===== src/rtl/hexdisp_pkg.sv =====
// Shared constants for the hex 7-segment scanner: segment bit positions and the
// nibble-to-segment table (a..g on bits 0..6, active-high).
package hexdisp_pkg;

  localparam int SEG_A  = 0;
  localparam int SEG_B  = 1;
  localparam int SEG_C  = 2;
  localparam int SEG_D  = 3;
  localparam int SEG_E  = 4;
  localparam int SEG_F  = 5;
  localparam int SEG_G  = 6;
  localparam int SEG_DP = 7;

  localparam logic [6:0] SEG7_TABLE [16] = '{
    7'h3F, 7'h06, 7'h5B, 7'h4F, 7'h66, 7'h6D, 7'h7D, 7'h07,
    7'h7F, 7'h6F, 7'h77, 7'h7C, 7'h39, 7'h5E, 7'h79, 7'h71
  };

endpackage


===== src/rtl/seg7_dec.sv =====
// Combinational nibble to {dp,g..a} decoder; the decimal point is never lit.
module seg7_dec
  import hexdisp_pkg::*;
(
  input  logic [3:0] nib_i,
  output logic [7:0] seg_o
);

  always_comb begin
    seg_o               = '0;
    seg_o[SEG_G:SEG_A]  = SEG7_TABLE[nib_i];
    seg_o[SEG_DP]       = 1'b0;
  end

endmodule


===== src/rtl/hexdisp_scan.sv =====
// Time-multiplexed NDIG-digit hex display driver with a per-frame input snapshot.
// Optional leading-zero blanking is built when HEXDISP_LZB_EN is defined.
module hexdisp_scan
  import hexdisp_pkg::*;
#(
  parameter int NDIG  = 8,
  parameter int DIV   = 1000,
  parameter int GUARD = 1
) (
  input  logic              clock,
  input  logic              reset,
  input  logic [4*NDIG-1:0] value,
  input  logic              enable,
  output logic [NDIG-1:0]   dig_sel,
  output logic [7:0]        seg,
  output logic              frame_start
);

  localparam int PW = (DIV > 1) ? $clog2(DIV) : 1;
  localparam int DW = (NDIG > 1) ? $clog2(NDIG) : 1;
  localparam logic [PW-1:0] P_LAST = PW'(DIV - 1);
  localparam logic [DW-1:0] D_LAST = DW'(NDIG - 1);

  logic [PW-1:0]     p_q, p_d;
  logic [DW-1:0]     d_q, d_d;
  logic [4*NDIG-1:0] shadow_q, shadow_d;
  logic [NDIG-1:0]   dig_sel_q, dig_sel_d;
  logic [7:0]        seg_q, seg_d;
  logic              frame_start_q, frame_start_d;

  logic [3:0] nib;
  logic [7:0] nib_seg;
  logic       in_guard;
  logic       lzb_blank;

  assign nib      = 4'(shadow_q >> {d_q, 2'b00});
  assign in_guard = (int'(p_q) < GUARD);

  seg7_dec u_dec (
    .nib_i (nib),
    .seg_o (nib_seg)
  );

`ifdef HEXDISP_LZB_EN
  // Blank a digit when it and every digit to its left are zero; digit 0 always shows.
  assign lzb_blank = (d_q != '0) && ((shadow_q >> {d_q, 2'b00}) == '0);
`else
  assign lzb_blank = 1'b0;
`endif

  always_comb begin
    p_d           = p_q;
    d_d           = d_q;
    shadow_d      = shadow_q;
    dig_sel_d     = '0;
    seg_d         = '0;
    frame_start_d = 1'b0;
    if (!enable) begin
      p_d      = '0;
      d_d      = '0;
      shadow_d = value;
    end else begin
      if (p_q == P_LAST) begin
        p_d = '0;
        if (d_q == D_LAST) begin
          d_d           = '0;
          shadow_d      = value;
          frame_start_d = 1'b1;
        end else begin
          d_d = d_q + 1'b1;
        end
      end else begin
        p_d = p_q + 1'b1;
      end
      // Outputs are decoded from the pre-update state, so they trail it by one clock.
      if (!in_guard && !lzb_blank) begin
        dig_sel_d = NDIG'(1) << d_q;
        seg_d     = nib_seg;
      end
    end
  end

  always_ff @(posedge clock or negedge reset) begin
    if (!reset) begin
      p_q           <= '0;
      d_q           <= '0;
      shadow_q      <= '0;
      dig_sel_q     <= '0;
      seg_q         <= '0;
      frame_start_q <= 1'b0;
    end else begin
      p_q           <= p_d;
      d_q           <= d_d;
      shadow_q      <= shadow_d;
      dig_sel_q     <= dig_sel_d;
      seg_q         <= seg_d;
      frame_start_q <= frame_start_d;
    end
  end

  assign dig_sel     = dig_sel_q;
  assign seg         = seg_q;
  assign frame_start = frame_start_q;

endmodule


===== config.mk =====
export PLATFORM = asap7
export DESIGN_NAME = hexdisp_scan
export DESIGN_NICKNAME = d
export VERILOG_FILES = /design/src/rtl/hexdisp_pkg.sv /design/src/rtl/seg7_dec.sv /design/src/rtl/hexdisp_scan.sv
export SDC_FILE = /design/constraint.sdc
export NUM_CORES = 1
export LEC_CHECK = 0
export ABC_AREA = 1
export ABC_CLOCK_PERIOD_IN_PS = 700
export BUFFER_PORTS_ARGS = -buffer_cell BUFx2_ASAP7_75t_R
export CAP_MARGIN = 20
export CORE_ASPECT_RATIO = 0.7
export CORE_UTILIZATION = 50
export CORNER = WC
export CTS_BUF_LIST = BUFx16f_ASAP7_75t_R
export CTS_CLUSTER_DIAMETER = 30
export DETAILED_ROUTE_END_ITERATION = 12
export GPL_TIMING_DRIVEN = 0
export HOLD_SLACK_MARGIN = 12.0
export PLACE_DENSITY = 0.77
export SETUP_SLACK_MARGIN = 10.0
export SYNTH_ARGS = -nofsm -noshare
export SYNTH_HDL_FRONTEND = slang
export SYNTH_SLANG_ARGS = --single-unit

===== constraint.sdc =====
# times in ps, capacitances in fF
create_clock -name clock -period 700 [get_ports clock]
set_input_delay 140 -clock clock [delete_from_list [all_inputs] [get_ports clock]]
set_output_delay 140 -clock clock [all_outputs]
set_load 0.5 [all_outputs]

===== asap7_excerpts/config.mk =====
# Excerpt of asap7/config.mk
# The design's config.mk overrides what is set with ?=.
export DONT_USE_CELLS          = *x1p*_ASAP7* *xp*_ASAP7*
export DONT_USE_CELLS          += SDF* ICG*
export PLACE_DENSITY ?= 0.60
export MIN_ROUTING_LAYER       ?= M2
export MIN_CLK_ROUTING_LAYER   ?= M4
export MAX_ROUTING_LAYER       ?= M7

===== asap7_excerpts/tech.lef =====
# Excerpt of asap7/lef/asap7_tech_1x_201209.lef
LAYER M1
  TYPE ROUTING ;
  DIRECTION VERTICAL ;
  PITCH 0.036 ;
  WIDTH 0.018 ;
END M1
LAYER M2
  TYPE ROUTING ;
  DIRECTION HORIZONTAL ;
  WIDTH 0.018 ;
  PITCH 0.045 0.036 ;
END M2
LAYER M3
  TYPE ROUTING ;
  DIRECTION VERTICAL ;
  PITCH 0.036 ;
  WIDTH 0.018 ;
END M3
LAYER M4
  TYPE ROUTING ;
  DIRECTION HORIZONTAL ;
  PITCH 0.048 ;
  WIDTH 0.024 ;
END M4
LAYER M5
  TYPE ROUTING ;
  DIRECTION VERTICAL ;
  PITCH 0.048 ;
  WIDTH 0.024 ;
END M5
LAYER M6
  TYPE ROUTING ;
  DIRECTION HORIZONTAL ;
  PITCH 0.064 ;
  WIDTH 0.032 ;
END M6
LAYER M7
  TYPE ROUTING ;
  DIRECTION VERTICAL ;
  PITCH 0.064 ;
  WIDTH 0.032 ;
  TYPE ROUTING ;
  DIRECTION VERTICAL ;
END M7
# Excerpt of asap7/lef/asap7sc7p5t_28_R_1x_220121a.lef
SITE asap7sc7p5t
  CLASS CORE ;
  SIZE 0.054 BY 0.270 ;
END asap7sc7p5t

===== asap7_excerpts/setRC.tcl =====
# Excerpt of asap7/setRC.tcl
# Resistance in kohm and capacitance in fF, per um of wire. Final timing uses extracted values instead.
set_layer_rc -layer M2 -resistance 4.62311E-02 -capacitance 1.84542E-01
set_layer_rc -layer M3 -resistance 3.63251E-02 -capacitance 1.53955E-01
set_layer_rc -layer M4 -resistance 2.03083E-02 -capacitance 1.89434E-01
set_layer_rc -layer M5 -resistance 1.93005E-02 -capacitance 1.71593E-01
set_layer_rc -layer M6 -resistance 1.18619E-02 -capacitance 1.76146E-01
set_layer_rc -layer M7 -resistance 1.25311E-02 -capacitance 1.47030E-01
set_wire_rc -signal -resistance 3.23151E-02 -capacitance 1.73323E-01
set_wire_rc -clock -resistance 5.13971E-02 -capacitance 1.44549E-01

===== asap7_excerpts/cells.lib =====
/* An excerpt, not the whole library; the values are those that the flow read. It holds, for a
   selection of cell families, the type with the most total area after synthesis. Some cells of the
   worst setup path after layout are included. Some of that path's arcs have their delay table, in
   full. All files have the units and conditions of the first. Everything else is left out. */
/* asap7/lib/NLDM/asap7sc7p5t_AO_RVT_SS_nldm_211120.lib.gz */
library (asap7sc7p5t_AO_RVT_SS_nldm_211120) {
  delay_model : table_lookup;
  capacitive_load_unit (1,ff);
  leakage_power_unit : "1pW";
  time_unit : "1ps";
  voltage_unit : "1V";
  nom_temperature : 100;
  nom_voltage : 0.63;
  operating_conditions (PVT_0P63V_100C) {
    process : 1;
    temperature : 100;
    voltage : 0.63;
  }
  cell (AO21x1_ASAP7_75t_R) {
    area : 0.08748;
    leakage_power () {
      value : 1595.57;
    }
    pin (Y) {
      direction : output;
      function : "(A1 * A2) + (B)";
      max_capacitance : 46.08;
    }
    pin (A1) {
      direction : input;
      capacitance : 0.514506;
    }
    pin (A2) {
      direction : input;
      capacitance : 0.528252;
    }
    pin (B) {
      direction : input;
      capacitance : 0.529141;
    }
  }
}
/* asap7/lib/NLDM/asap7sc7p5t_INVBUF_RVT_SS_nldm_220122.lib.gz */
library (asap7sc7p5t_INVBUF_RVT_SS_nldm_211120) {
  lu_table_template (delay_template_7x7_x1) {
    variable_1 : input_net_transition;
    variable_2 : total_output_net_capacitance;
  }
  cell (INVx6_ASAP7_75t_R) {
    area : 0.11664;
    pin (Y) {
      direction : output;
      function : "!A";
      max_capacitance : 368.64;
      timing () {
        related_pin : "A";
        timing_sense : negative_unate;
        timing_type : combinational;
        cell_rise (delay_template_7x7_x1) {
          index_1 ("5, 10, 20, 40, 80, 160, 320");
          index_2 ("5.76, 11.52, 23.04, 46.08, 92.16, 184.32, 368.64");
          values ( \
            "10.9862, 17.2446, 29.6893, 54.5058, 104.109, 203.239, 401.545", \
            "12.809, 19.0884, 31.5107, 56.3457, 105.836, 205.142, 403.392", \
            "16.4209, 22.6516, 35.1772, 60.0398, 109.551, 208.581, 406.817", \
            "21.8845, 30.0343, 42.7221, 67.4608, 117.023, 215.74, 414.021", \
            "28.8694, 40.3867, 57.0058, 82.5878, 131.369, 230.592, 428.894", \
            "38.0854, 53.9704, 77.0736, 111.303, 160.973, 260.884, 458.947", \
            "49.6899, 71.2996, 103.716, 150.646, 218.843, 321.843, 518.228" \
          );
        }
      }
    }
    pin (A) {
      direction : input;
      capacitance : 3.23191;
    }
  }
}
/* asap7/lib/NLDM/asap7sc7p5t_OA_RVT_SS_nldm_211120.lib.gz */
library (asap7sc7p5t_OA_RVT_SS_nldm_211120) {
  cell (OAI21x1_ASAP7_75t_R) {
    area : 0.11664;
    leakage_power () {
      value : 1909.21;
    }
    pin (Y) {
      direction : output;
      function : "(!A1 * !A2) + (!B)";
      max_capacitance : 46.08;
    }
    pin (A1) {
      direction : input;
      capacitance : 1.02824;
    }
    pin (A2) {
      direction : input;
      capacitance : 0.874367;
    }
    pin (B) {
      direction : input;
      capacitance : 1.16756;
    }
  }
}
/* asap7/lib/NLDM/asap7sc7p5t_SEQ_RVT_SS_nldm_220123.lib */
library (asap7sc7p5t_SEQ_RVT_SS_nldm_220123) {
  lu_table_template (delay_template_7x7) {
    variable_1 : input_net_transition;
    variable_2 : total_output_net_capacitance;
  }
  cell (DFFASRHQNx1_ASAP7_75t_R) {
    area : 0.37908;
    leakage_power () {
      value : 4004.39;
    }
    pin (QN) {
      direction : output;
      function : "IQN";
      max_capacitance : 46.08;
      timing () {
        related_pin : "CLK";
        timing_sense : non_unate;
        timing_type : rising_edge;
        cell_fall (delay_template_7x7) {
          index_1 ("5, 10, 20, 40, 80, 160, 320");
          index_2 ("0.72, 1.44, 2.88, 5.76, 11.52, 23.04, 46.08");
          values ( \
            "80.3453, 89.6984, 103.894, 124.444, 157.11, 215.258, 327.35", \
            "82.1774, 91.5516, 105.75, 126.286, 158.988, 217.08, 329.112", \
            "85.879, 95.2297, 109.433, 129.978, 162.66, 220.817, 332.963", \
            "92.7843, 102.134, 116.347, 136.878, 169.595, 227.733, 339.94", \
            "103.8, 113.186, 127.4, 147.952, 180.674, 238.76, 350.848", \
            "119.48, 128.851, 143.06, 163.615, 196.357, 254.443, 366.515", \
            "141.763, 151.05, 165.217, 185.76, 218.484, 276.574, 388.898" \
          );
        }
      }
    }
    pin (CLK) {
      direction : input;
      capacitance : 0.433982;
    }
    pin (D) {
      direction : input;
      capacitance : 0.527811;
    }
    pin (RESETN) {
      direction : input;
      capacitance : 0.704025;
    }
    pin (SETN) {
      direction : input;
      capacitance : 1.02641;
    }
    ff (IQN,IQNN) {
      clear : "!SETN";
      clocked_on : "CLK";
      next_state : "!D";
      preset : "!RESETN";
    }
  }
}
/* asap7/lib/NLDM/asap7sc7p5t_SIMPLE_RVT_SS_nldm_211120.lib.gz */
library (asap7sc7p5t_SIMPLE_RVT_SS_nldm_211120) {
  lu_table_template (delay_template_7x7_x1) {
    variable_1 : input_net_transition;
    variable_2 : total_output_net_capacitance;
  }
  cell (NAND2x1_ASAP7_75t_R) {
    area : 0.08748;
    pin (Y) {
      direction : output;
      function : "(!A) + (!B)";
      max_capacitance : 46.08;
      timing () {
        related_pin : "A";
        timing_sense : negative_unate;
        timing_type : combinational;
        cell_fall (delay_template_7x7_x1) {
          index_1 ("5, 10, 20, 40, 80, 160, 320");
          index_2 ("0.72, 1.44, 2.88, 5.76, 11.52, 23.04, 46.08");
          values ( \
            "10.402, 13.6025, 19.934, 32.554, 57.7606, 108.158, 208.919", \
            "12.0322, 15.2586, 21.6163, 34.2424, 59.4611, 109.865, 210.637", \
            "14.6827, 18.1063, 24.5065, 37.1576, 62.3612, 112.783, 213.525", \
            "18.3263, 22.4295, 29.7093, 42.6, 67.7948, 118.3, 218.948", \
            "23.3257, 28.7459, 37.6811, 52.6073, 78.271, 128.941, 229.611", \
            "28.8695, 36.6375, 48.7152, 67.6634, 98.083, 150.588, 250.867", \
            "33.6787, 45.0014, 62.3365, 88.6727, 127.749, 188.975, 294.827" \
          );
        }
      }
    }
    pin (A) {
      direction : input;
      capacitance : 0.924899;
    }
    pin (B) {
      direction : input;
      capacitance : 0.924444;
    }
  }
  cell (NAND2x2_ASAP7_75t_R) {
    area : 0.1458;
    leakage_power () {
      value : 2039.79;
    }
    pin (Y) {
      direction : output;
      function : "(!A) + (!B)";
      max_capacitance : 92.16;
    }
    pin (A) {
      direction : input;
      capacitance : 1.79122;
    }
    pin (B) {
      direction : input;
      capacitance : 1.91095;
    }
  }
  cell (NOR2x1_ASAP7_75t_R) {
    area : 0.08748;
    leakage_power () {
      value : 1352.53;
    }
    pin (Y) {
      direction : output;
      function : "(!A * !B)";
      max_capacitance : 46.08;
    }
    pin (A) {
      direction : input;
      capacitance : 0.940205;
    }
    pin (B) {
      direction : input;
      capacitance : 0.955654;
    }
  }
}

Word level (Yosys, flattened, before mapping)
Memory sizes are Yosys's and may differ from the RTL's.
Cells that the tools add are included.
Storage, ports and cells
  bits in registers: 62
  latch bits: 0
  RAM bits: 0
  bits in read-only memories: 112
  input port bits: 35
  output and inout bits: 17
  logic and storage cells: 36
  memories kept: 1
Memory list
  (no name shown): depth 16, bits a word 7, rd ports 1, clocked after memory_dff 0, write ports 0, line seg7_dec.sv:11  | seg_o[SEG_G:SEG_A] = SEG7_TABLE[nib_i];
Cells by class
  add/sub/neg operators: 2
  $mul: 0
  div/mod/pow operators: 0
  magnitude comparators: 2
  equality and inequality tests: 4
  shift-type cells: 2
  muxes and demuxes: 17
  bitwise logic cells: 1
  reduce and logical (&&, ||, !) cells: 1
Operators by type and width (count)
  $mux W32: 3
  $shr A32 B5 Y4: 1
  $mux W7: 4
  $mux W10: 2
  $mux W8: 2
  $add A10 B1 Y10 const B: 1
  $eq A10 B10 Y1 const B: 1
  $lt A10 B1 Y1 const B: 1
  $mux W3: 3
  $shl A1 B3 Y8 const A: 1
  $ge A5 B5 Y1 const B: 1
  $not A4 Y5: 1
  $ne A2 B1 Y1 const B: 2
  $add A3 B1 Y3 const B: 1
  $eq A3 B3 Y1 const B: 1
  $mux W1: 3
  $reduce_and A2 Y1: 1

Depth between registers and ports, before layout
  depth in word-level cells: 7
  gate-level depth with buffers: 12
  mapped depth without buffers: 10

Cells and area by module
From an unflattened synthesis, not the netlist that was laid out.
Second synthesis, totals
  cell total of the unflattened synthesis: 404
  area total of the unflattened synthesis: 58.699 um2
By module, submodules not included
  hexdisp_scan: instances 1, cells each 362, area each 53.654 um2, sequential area each 23.503 um2
  seg7_dec: instances 1, cells each 42, area each 5.045 um2, sequential area each 0.000 um2

Worst setup path before layout
Ideal clock, no wire load.
  path type: flip-flop to flip-flop
  start: register p_q[0]
  end: register shadow_q[18]
  setup time: 35.4 ps
  arrival time: 394.5 ps
  data required time: 664.6 ps
  slack: 270.1 ps
  cell stages (with the launch flop): 10
  path buffers: 1
  period minus slack after synthesis: 429.9 ps
  cell sequence: DFFASRHQNx1 > NOR2x2 > AND2x4 > NAND2x1 > OR3x2 > NAND2x2 > AND2x4 > BUFx12f > NAND2x2 > NAND2x2
On the way
  cells in the longest elaborated chain, start to end: 3
Ends and longest elaborated chain
  from (decl): line hexdisp_scan.sv:24  | logic [PW-1:0] p_q, p_d;
  from (signal assigned): line hexdisp_scan.sv:92  | p_q <= p_d;
  $eq A10 B10 Y1: line hexdisp_scan.sv:63  | if (p_q == P_LAST) begin
  $ne A2 B1 Y1 (no line)
  $reduce_and A2 Y1 (no line)
  to (signal assigned): line hexdisp_scan.sv:94  | shadow_q <= shadow_d;
  to (decl): line hexdisp_scan.sv:26  | logic [4*NDIG-1:0] shadow_q, shadow_d;
Every way passes these cells.
A chain may end at the register's enable or synchronous reset.

Worst setup path after layout
  start: register d_q[0]
  end: register shadow_q[23]
On the way
  cells in the longest elaborated chain, start to end: 3
Ends and longest elaborated chain
  from (decl): line hexdisp_scan.sv:25  | logic [DW-1:0] d_q, d_d;
  from (signal assigned): line hexdisp_scan.sv:86  | d_q <= '0;
  from (signal assigned): line hexdisp_scan.sv:93  | d_q <= d_d;
  $eq A3 B3 Y1: line hexdisp_scan.sv:65  | if (d_q == D_LAST) begin
  $ne A2 B1 Y1 (no line)
  $reduce_and A2 Y1 (no line)
Every way passes these cells.

The excerpt's cells in the synthesized netlist
Cells by type
  DFFASRHQNx1: count 61, total area 23.124 um2
  NAND2x2: count 43, total area 6.269 um2
  NAND2x1: count 41, total area 3.587 um2
  AO21x1: count 38, total area 3.324 um2
  NOR2x1: count 32, total area 2.799 um2
  OAI21x1: count 22, total area 2.566 um2
  INVx6: count 1, total area 0.117 um2
  types not in the excerpt (23): count 140, total area 13.399 um2
  total: count 378, total area 55.185 um2

Worst setup path after layout, arc by arc
With extracted wires. A load is pins plus wire; the timer also models wire resistance, so a delay can differ from the table's value at that load.
Launch
  path type: flip-flop to flip-flop
  launch clock arrival: 64.8 ps
Arc by arc
  DFFASRHQNx1: arc CLK->QN, edge in and out rise->fall, wire delay to the input 0.0 ps, slew at the input 13.9 ps, fanout 1, load 2.24 fF, cell delay 100.8 ps, output arrival 165.6 ps
  BUFx12f: arc A->Y, edge in and out fall->fall, wire delay to the input 0.2 ps, slew at the input 54.2 ps, fanout 7, load 10.40 fF, cell delay 41.4 ps, output arrival 207.2 ps
  INVx6: arc A->Y, edge in and out fall->rise, wire delay to the input 2.7 ps, slew at the input 21.6 ps, fanout 6, load 7.54 fF, cell delay 18.7 ps, output arrival 228.6 ps
  BUFx12f: arc A->Y, edge in and out rise->rise, wire delay to the input 0.3 ps, slew at the input 23.9 ps, fanout 10, load 13.70 fF, cell delay 32.4 ps, output arrival 261.4 ps
  NAND2x1: arc A->Y, edge in and out rise->fall, wire delay to the input 0.8 ps, slew at the input 24.7 ps, fanout 1, load 0.82 fF, cell delay 16.0 ps, output arrival 278.1 ps
  INVx1: arc A->Y, edge in and out fall->rise, wire delay to the input 0.1 ps, slew at the input 17.1 ps, fanout 4, load 3.25 fF, cell delay 30.4 ps, output arrival 308.6 ps
  AO21x2: arc A1->Y, edge in and out rise->rise, wire delay to the input 0.2 ps, slew at the input 52.2 ps, fanout 6, load 5.04 fF, cell delay 53.4 ps, output arrival 362.2 ps
  AND2x4: arc A->Y, edge in and out rise->rise, wire delay to the input 0.5 ps, slew at the input 45.4 ps, fanout 6, load 12.07 fF, cell delay 52.6 ps, output arrival 415.4 ps
  BUFx12f: arc A->Y, edge in and out rise->rise, wire delay to the input 2.5 ps, slew at the input 52.9 ps, fanout 10, load 20.61 fF, cell delay 43.7 ps, output arrival 461.6 ps
  NAND2x2: arc B->Y, edge in and out rise->fall, wire delay to the input 4.9 ps, slew at the input 38.3 ps, fanout 1, load 2.14 fF, cell delay 19.8 ps, output arrival 486.2 ps
  NAND2x2: arc B->Y, edge in and out fall->rise, wire delay to the input 0.2 ps, slew at the input 21.7 ps, fanout 1, load 0.59 fF, cell delay 15.3 ps, output arrival 501.8 ps
At the end point
  arrival time: 501.8 ps
  data required time: 730.0 ps
  slack: 228.2 ps

==> metrics.txt <==
# TYPE chip_impl_metric gauge
chip_impl_metric{name="drt_first_iter_violations",unit=""} 71
chip_impl_metric{name="sequential_area_share_after_synthesis",unit="%"} 41.90
chip_impl_metric{name="floorplan_core_area",unit="um^2"} 108.2
chip_impl_metric{name="grt_pass1_vias",unit=""} 3352
chip_impl_metric{name="half_perimeter_wire_length_after_placement",unit="um"} 711.1
chip_impl_info{name="crit_path_end_kind",value="flip-flop"} 1
chip_impl_metric{name="critPathArrivalTime",unit="ps"} 502
chip_impl_metric{name="finalWirelength",unit="um"} 906
chip_impl_metric{name="drc",unit=""} 0
chip_impl_info{name="root_buffer",value="BUFx16f_ASAP7_75t_R"} 1
chip_impl_info{name="cell_by_cell_trace_of_the_critical_path",value="BUFx12f -> INVx6 -> BUFx12f -> NAND2x1 -> INVx1 -> AO21x2 -> AND2x4 -> BUFx12f -> NAND2x2 -> NAND2x2"} 1
chip_impl_metric{name="peakVddDrop",unit="V"} 0.001458
chip_impl_metric{name="chip_height",unit="um"} 10.79
chip_impl_info{name="synth_top_cell_by_area",value="DFFASRHQNx1_ASAP7_75t_R"} 1
chip_impl_metric{name="fp-row-count",unit=""} 32
chip_impl_metric{name="longest_individual_stage_delay_on_the_worst_path",unit="ps"} 101
chip_impl_metric{name="effective_utilization_at_floorplan",unit="%"} 50.98
chip_impl_metric{name="grtUsageTotal",unit="%"} 8.075
chip_impl_metric{name="max_buffers_root_to_sink",unit=""} 2
chip_impl_metric{name="yosys_warnings",unit=""} 1
chip_impl_metric{name="reg2reg_depth",unit=""} 10
chip_impl_info{name="yosys-top-cells-area",value="DFFASRHQNx1_ASAP7_75t_R, NAND2x2_ASAP7_75t_R, NAND2x1_ASAP7_75t_R"} 1
chip_impl_metric{name="cts_hold_buffers",unit=""} 0
chip_impl_metric{name="fraction_of_layout_instances_using_a_drive_strength_above_1",unit="%"} 32.28
chip_impl_metric{name="ant_nets",unit=""} 0
chip_impl_metric{name="dpl_cell_area",unit="um^2"} 63.86
chip_impl_metric{name="design.final.nets",unit=""} 536
chip_impl_metric{name="yosysUniqueCellTypes",unit=""} 30
chip_impl_metric{name="detailedPlace.worstSlack",unit="ps"} 233.8
chip_impl_metric{name="slew_headroom",unit="%"} 72.70
chip_impl_metric{name="slew_of_the_pin_with_the_lowest_slew_margin",unit="ps"} 87.36
chip_impl_metric{name="finClkSkew",unit="ps"} 4.107
chip_impl_metric{name="design.die.area",unit="um^2"} 157.0
chip_impl_info{name="status",value="finished clean"} 1
chip_impl_metric{name="largest_net_degree_at_the_start_of_global_routing",unit=""} 25
chip_impl_info{name="critical_path.startpoint",value="d_q[0]$_DFFE_PN0P_"} 1
chip_impl_metric{name="syn-mean-instance-area",unit="um^2"} 0.1460
chip_impl_metric{name="synth_cells",unit=""} 378
chip_impl_info{name="critPathSlowestCell",value="DFFASRHQNx1_ASAP7_75t_R"} 1
chip_impl_metric{name="diodes",unit=""} 0
chip_impl_metric{name="final.setup.tns",unit="ps"} 0
chip_impl_metric{name="finalPower",unit="W"} 0.0002252
chip_impl_metric{name="grt_first_pass_wirelength",unit="mm"} 1.581
chip_impl_info{name="layout.cells.most_common_list",value="DFFASRHQNx1_ASAP7_75t_R, TIEHIx1_ASAP7_75t_R, BUFx2_ASAP7_75t_R"} 1
chip_impl_metric{name="cts_made_buffers",unit=""} 9
chip_impl_metric{name="drt-wirelength-per-cell",unit="um"} 1.592
chip_impl_metric{name="globalplace.congestion",unit=""} 0.5226
chip_impl_metric{name="min_period",unit="ps"} 471.8
chip_impl_info{name="timing.critical_path.from_type",value="flip-flop"} 1
chip_impl_info{name="holdCritPathClass",value="primary input to asynchronous set/reset pin"} 1
chip_impl_metric{name="place.port_buffers",unit=""} 50
chip_impl_metric{name="worst-path-max-fanout",unit=""} 10
chip_impl_metric{name="cap_violations",unit=""} 0
chip_impl_info{name="worst_flop_to_flop_path_endpoint",value="shadow_q[23]$_DFFE_PN0P_"} 1
chip_impl_metric{name="pre_repair_dr_iteration_count",unit=""} 4
chip_impl_info{name="path_common_cell",value="BUFx12f_ASAP7_75t_R"} 1
chip_impl_metric{name="die_w",unit="um"} 14.56
chip_impl_metric{name="required",unit="ps"} 730
chip_impl_metric{name="p_per_area",unit="nW/um^2"} 3358
chip_impl_metric{name="ioPinCount",unit=""} 52
chip_impl_metric{name="timing_max_transition_violations_final",unit=""} 0
chip_impl_metric{name="cts_htree_levels",unit=""} 3
chip_impl_metric{name="syn2layout_area_growth",unit="%"} 21.53
chip_impl_metric{name="timing.final.hold_violations",unit=""} 0
chip_impl_metric{name="final_design_area_no_fill",unit="um^2"} 67.07
chip_impl_metric{name="share_of_the_synthesized_area_in_the_top_cell_type",unit="%"} 41.90
chip_impl_metric{name="cts.clk_slew.worst_paths",unit="ps"} 14
chip_impl_metric{name="report.final.setup_viol",unit=""} 0
chip_impl_metric{name="synthesis.area",unit="um^2"} 55.19
chip_impl_info{name="grt_setup_unrepaired",value="no"} 1
chip_impl_metric{name="layout_setup_ws",unit="ps"} 228.2
chip_impl_metric{name="cts-resized-gates",unit=""} 0
chip_impl_info{name="tritoncts",value="done"} 1
chip_impl_metric{name="finalCritPeriodShare",unit="%"} 67.40
chip_impl_metric{name="clkSinkCount",unit=""} 61
chip_impl_info{name="setup.worst_path.class",value="flip-flop to flip-flop"} 1
chip_impl_metric{name="post-cts-setup-buffers",unit=""} 0
chip_impl_metric{name="power.leakage",unit="nW"} 705.2
chip_impl_metric{name="globalRoute.totalOverflow",unit=""} 0
chip_impl_info{name="worstReg2RegStart",value="d_q[0]$_DFFE_PN0P_"} 1
chip_impl_metric{name="via_per_inst",unit=""} 6.056
chip_impl_metric{name="via_count",unit=""} 3446
chip_impl_metric{name="fmax",unit="MHz"} 2120
chip_impl_metric{name="insertion_delay",unit="ps"} 65
chip_impl_metric{name="worst-r2r-setup-slack",unit="ps"} 228
chip_impl_metric{name="synth_seq_cells",unit=""} 61
[synth_stat cells]
master,count
OR4x1_ASAP7_75t_R,1
TIEHIx1_ASAP7_75t_R,1
NAND3x1_ASAP7_75t_R,1
INVx2_ASAP7_75t_R,2
AOI21x1_ASAP7_75t_R,24
BUFx4f_ASAP7_75t_R,1
OR3x1_ASAP7_75t_R,1
OR2x2_ASAP7_75t_R,3
NAND2x1_ASAP7_75t_R,41
BUFx12f_ASAP7_75t_R,7
BUFx3_ASAP7_75t_R,1
NAND2x2_ASAP7_75t_R,43
INVx6_ASAP7_75t_R,1
BUFx2_ASAP7_75t_R,6
BUFx6f_ASAP7_75t_R,3
DFFASRHQNx1_ASAP7_75t_R,61
AND2x4_ASAP7_75t_R,3
OAI21x1_ASAP7_75t_R,22
AO21x2_ASAP7_75t_R,2
AO21x1_ASAP7_75t_R,38
NOR2x1_ASAP7_75t_R,32
AND4x1_ASAP7_75t_R,2
AND3x1_ASAP7_75t_R,16
NOR2x2_ASAP7_75t_R,10
TIELOx1_ASAP7_75t_R,1
INVx4_ASAP7_75t_R,3
OA21x2_ASAP7_75t_R,3
INVx1_ASAP7_75t_R,39
AND2x2_ASAP7_75t_R,9
OR3x2_ASAP7_75t_R,1
[worst max-delay path by stage]
stage          slack (ps)                       end
3_3_place_gp          238   shadow_q[5]$_DFFE_PN0P_
6_report              228  shadow_q[23]$_DFFE_PN0P_
4_1_cts               230  shadow_q[23]$_DFFE_PN0P_
2_1_floorplan         270  shadow_q[18]$_DFFE_PN0P_
3_5_place_dp          234  shadow_q[23]$_DFFE_PN0P_
5_1_grt               215  shadow_q[19]$_DFFE_PN0P_
[stage by stage]
| stage | util [%] | std cells | hold WS (ps) |
|---|---|---|---|
| after global routing | 61.96 | 569 | 82.06 |
| after detailed placement | 59.00 | 554 | 91.85 |
| after global placement | 58.50 | 552 | 90.72 |
| after CTS | 61.96 | 569 | 81.69 |
| after floorplan | - | 438 | 87.73 |
| final | 61.96 | 569 | 82.02 |
[flip-flops by register name, summed over array words and instances, names as in the netlist]
register and count:
frame_start 1, shadow_q 32, d_q 3, seg 7
dig_sel 8, p_q 10
[routing by layer]
metal	vias to the layer above	track usage (%)	routed length, um
M3	177	14.79	425
M1	1369	-	-
M5	0	2.566	26
M6	0	0	0
M7	-	0	0
M2	1868	19.09	364
M4	32	3.281	89
[layout make-up]
cell class / count / area, um^2
Fill cell: 581 / 41.17
Tie cell: 62 / 2.712
Clock buffer: 9 / 2.887
Tap cell: 64 / 1.866
Clock inverter: 6 / 0.3208
Buffer: 18 / 2.916
Inverter: 45 / 2.202
Sequential cell: 61 / 23.12
Timing Repair Buffer: 52 / 4.184
Multi-Input combinational cell: 252 / 26.86
[logic make-up (layout without fill, tap and decap cells)]
group	count (synthesis)	count (layout)	synth area share [%]
simple gates	163	163	31.99
compound gates	89	89	16.67
buf+inv	63	130	9.273
flops	61	61	41.90
other cells	2	62	0.1585
[report_power, final]
group	switching, W	internal, W
combinational	0.0000275	0.0000212
clock	0.0000347	0.0000701
sequential	0.00000474	0.0000662
total	0.0000670	0.000157
[critical path: cells and delay by family (launching register included)]
kind                   cells  cell delay [ps]
buffers and inverters      5              167
AO/OA/AOI/OAI              1               53
flip-flops                 1              101
AND/OR/NAND/NOR            4              104
(Power assumes the default switching activity.)
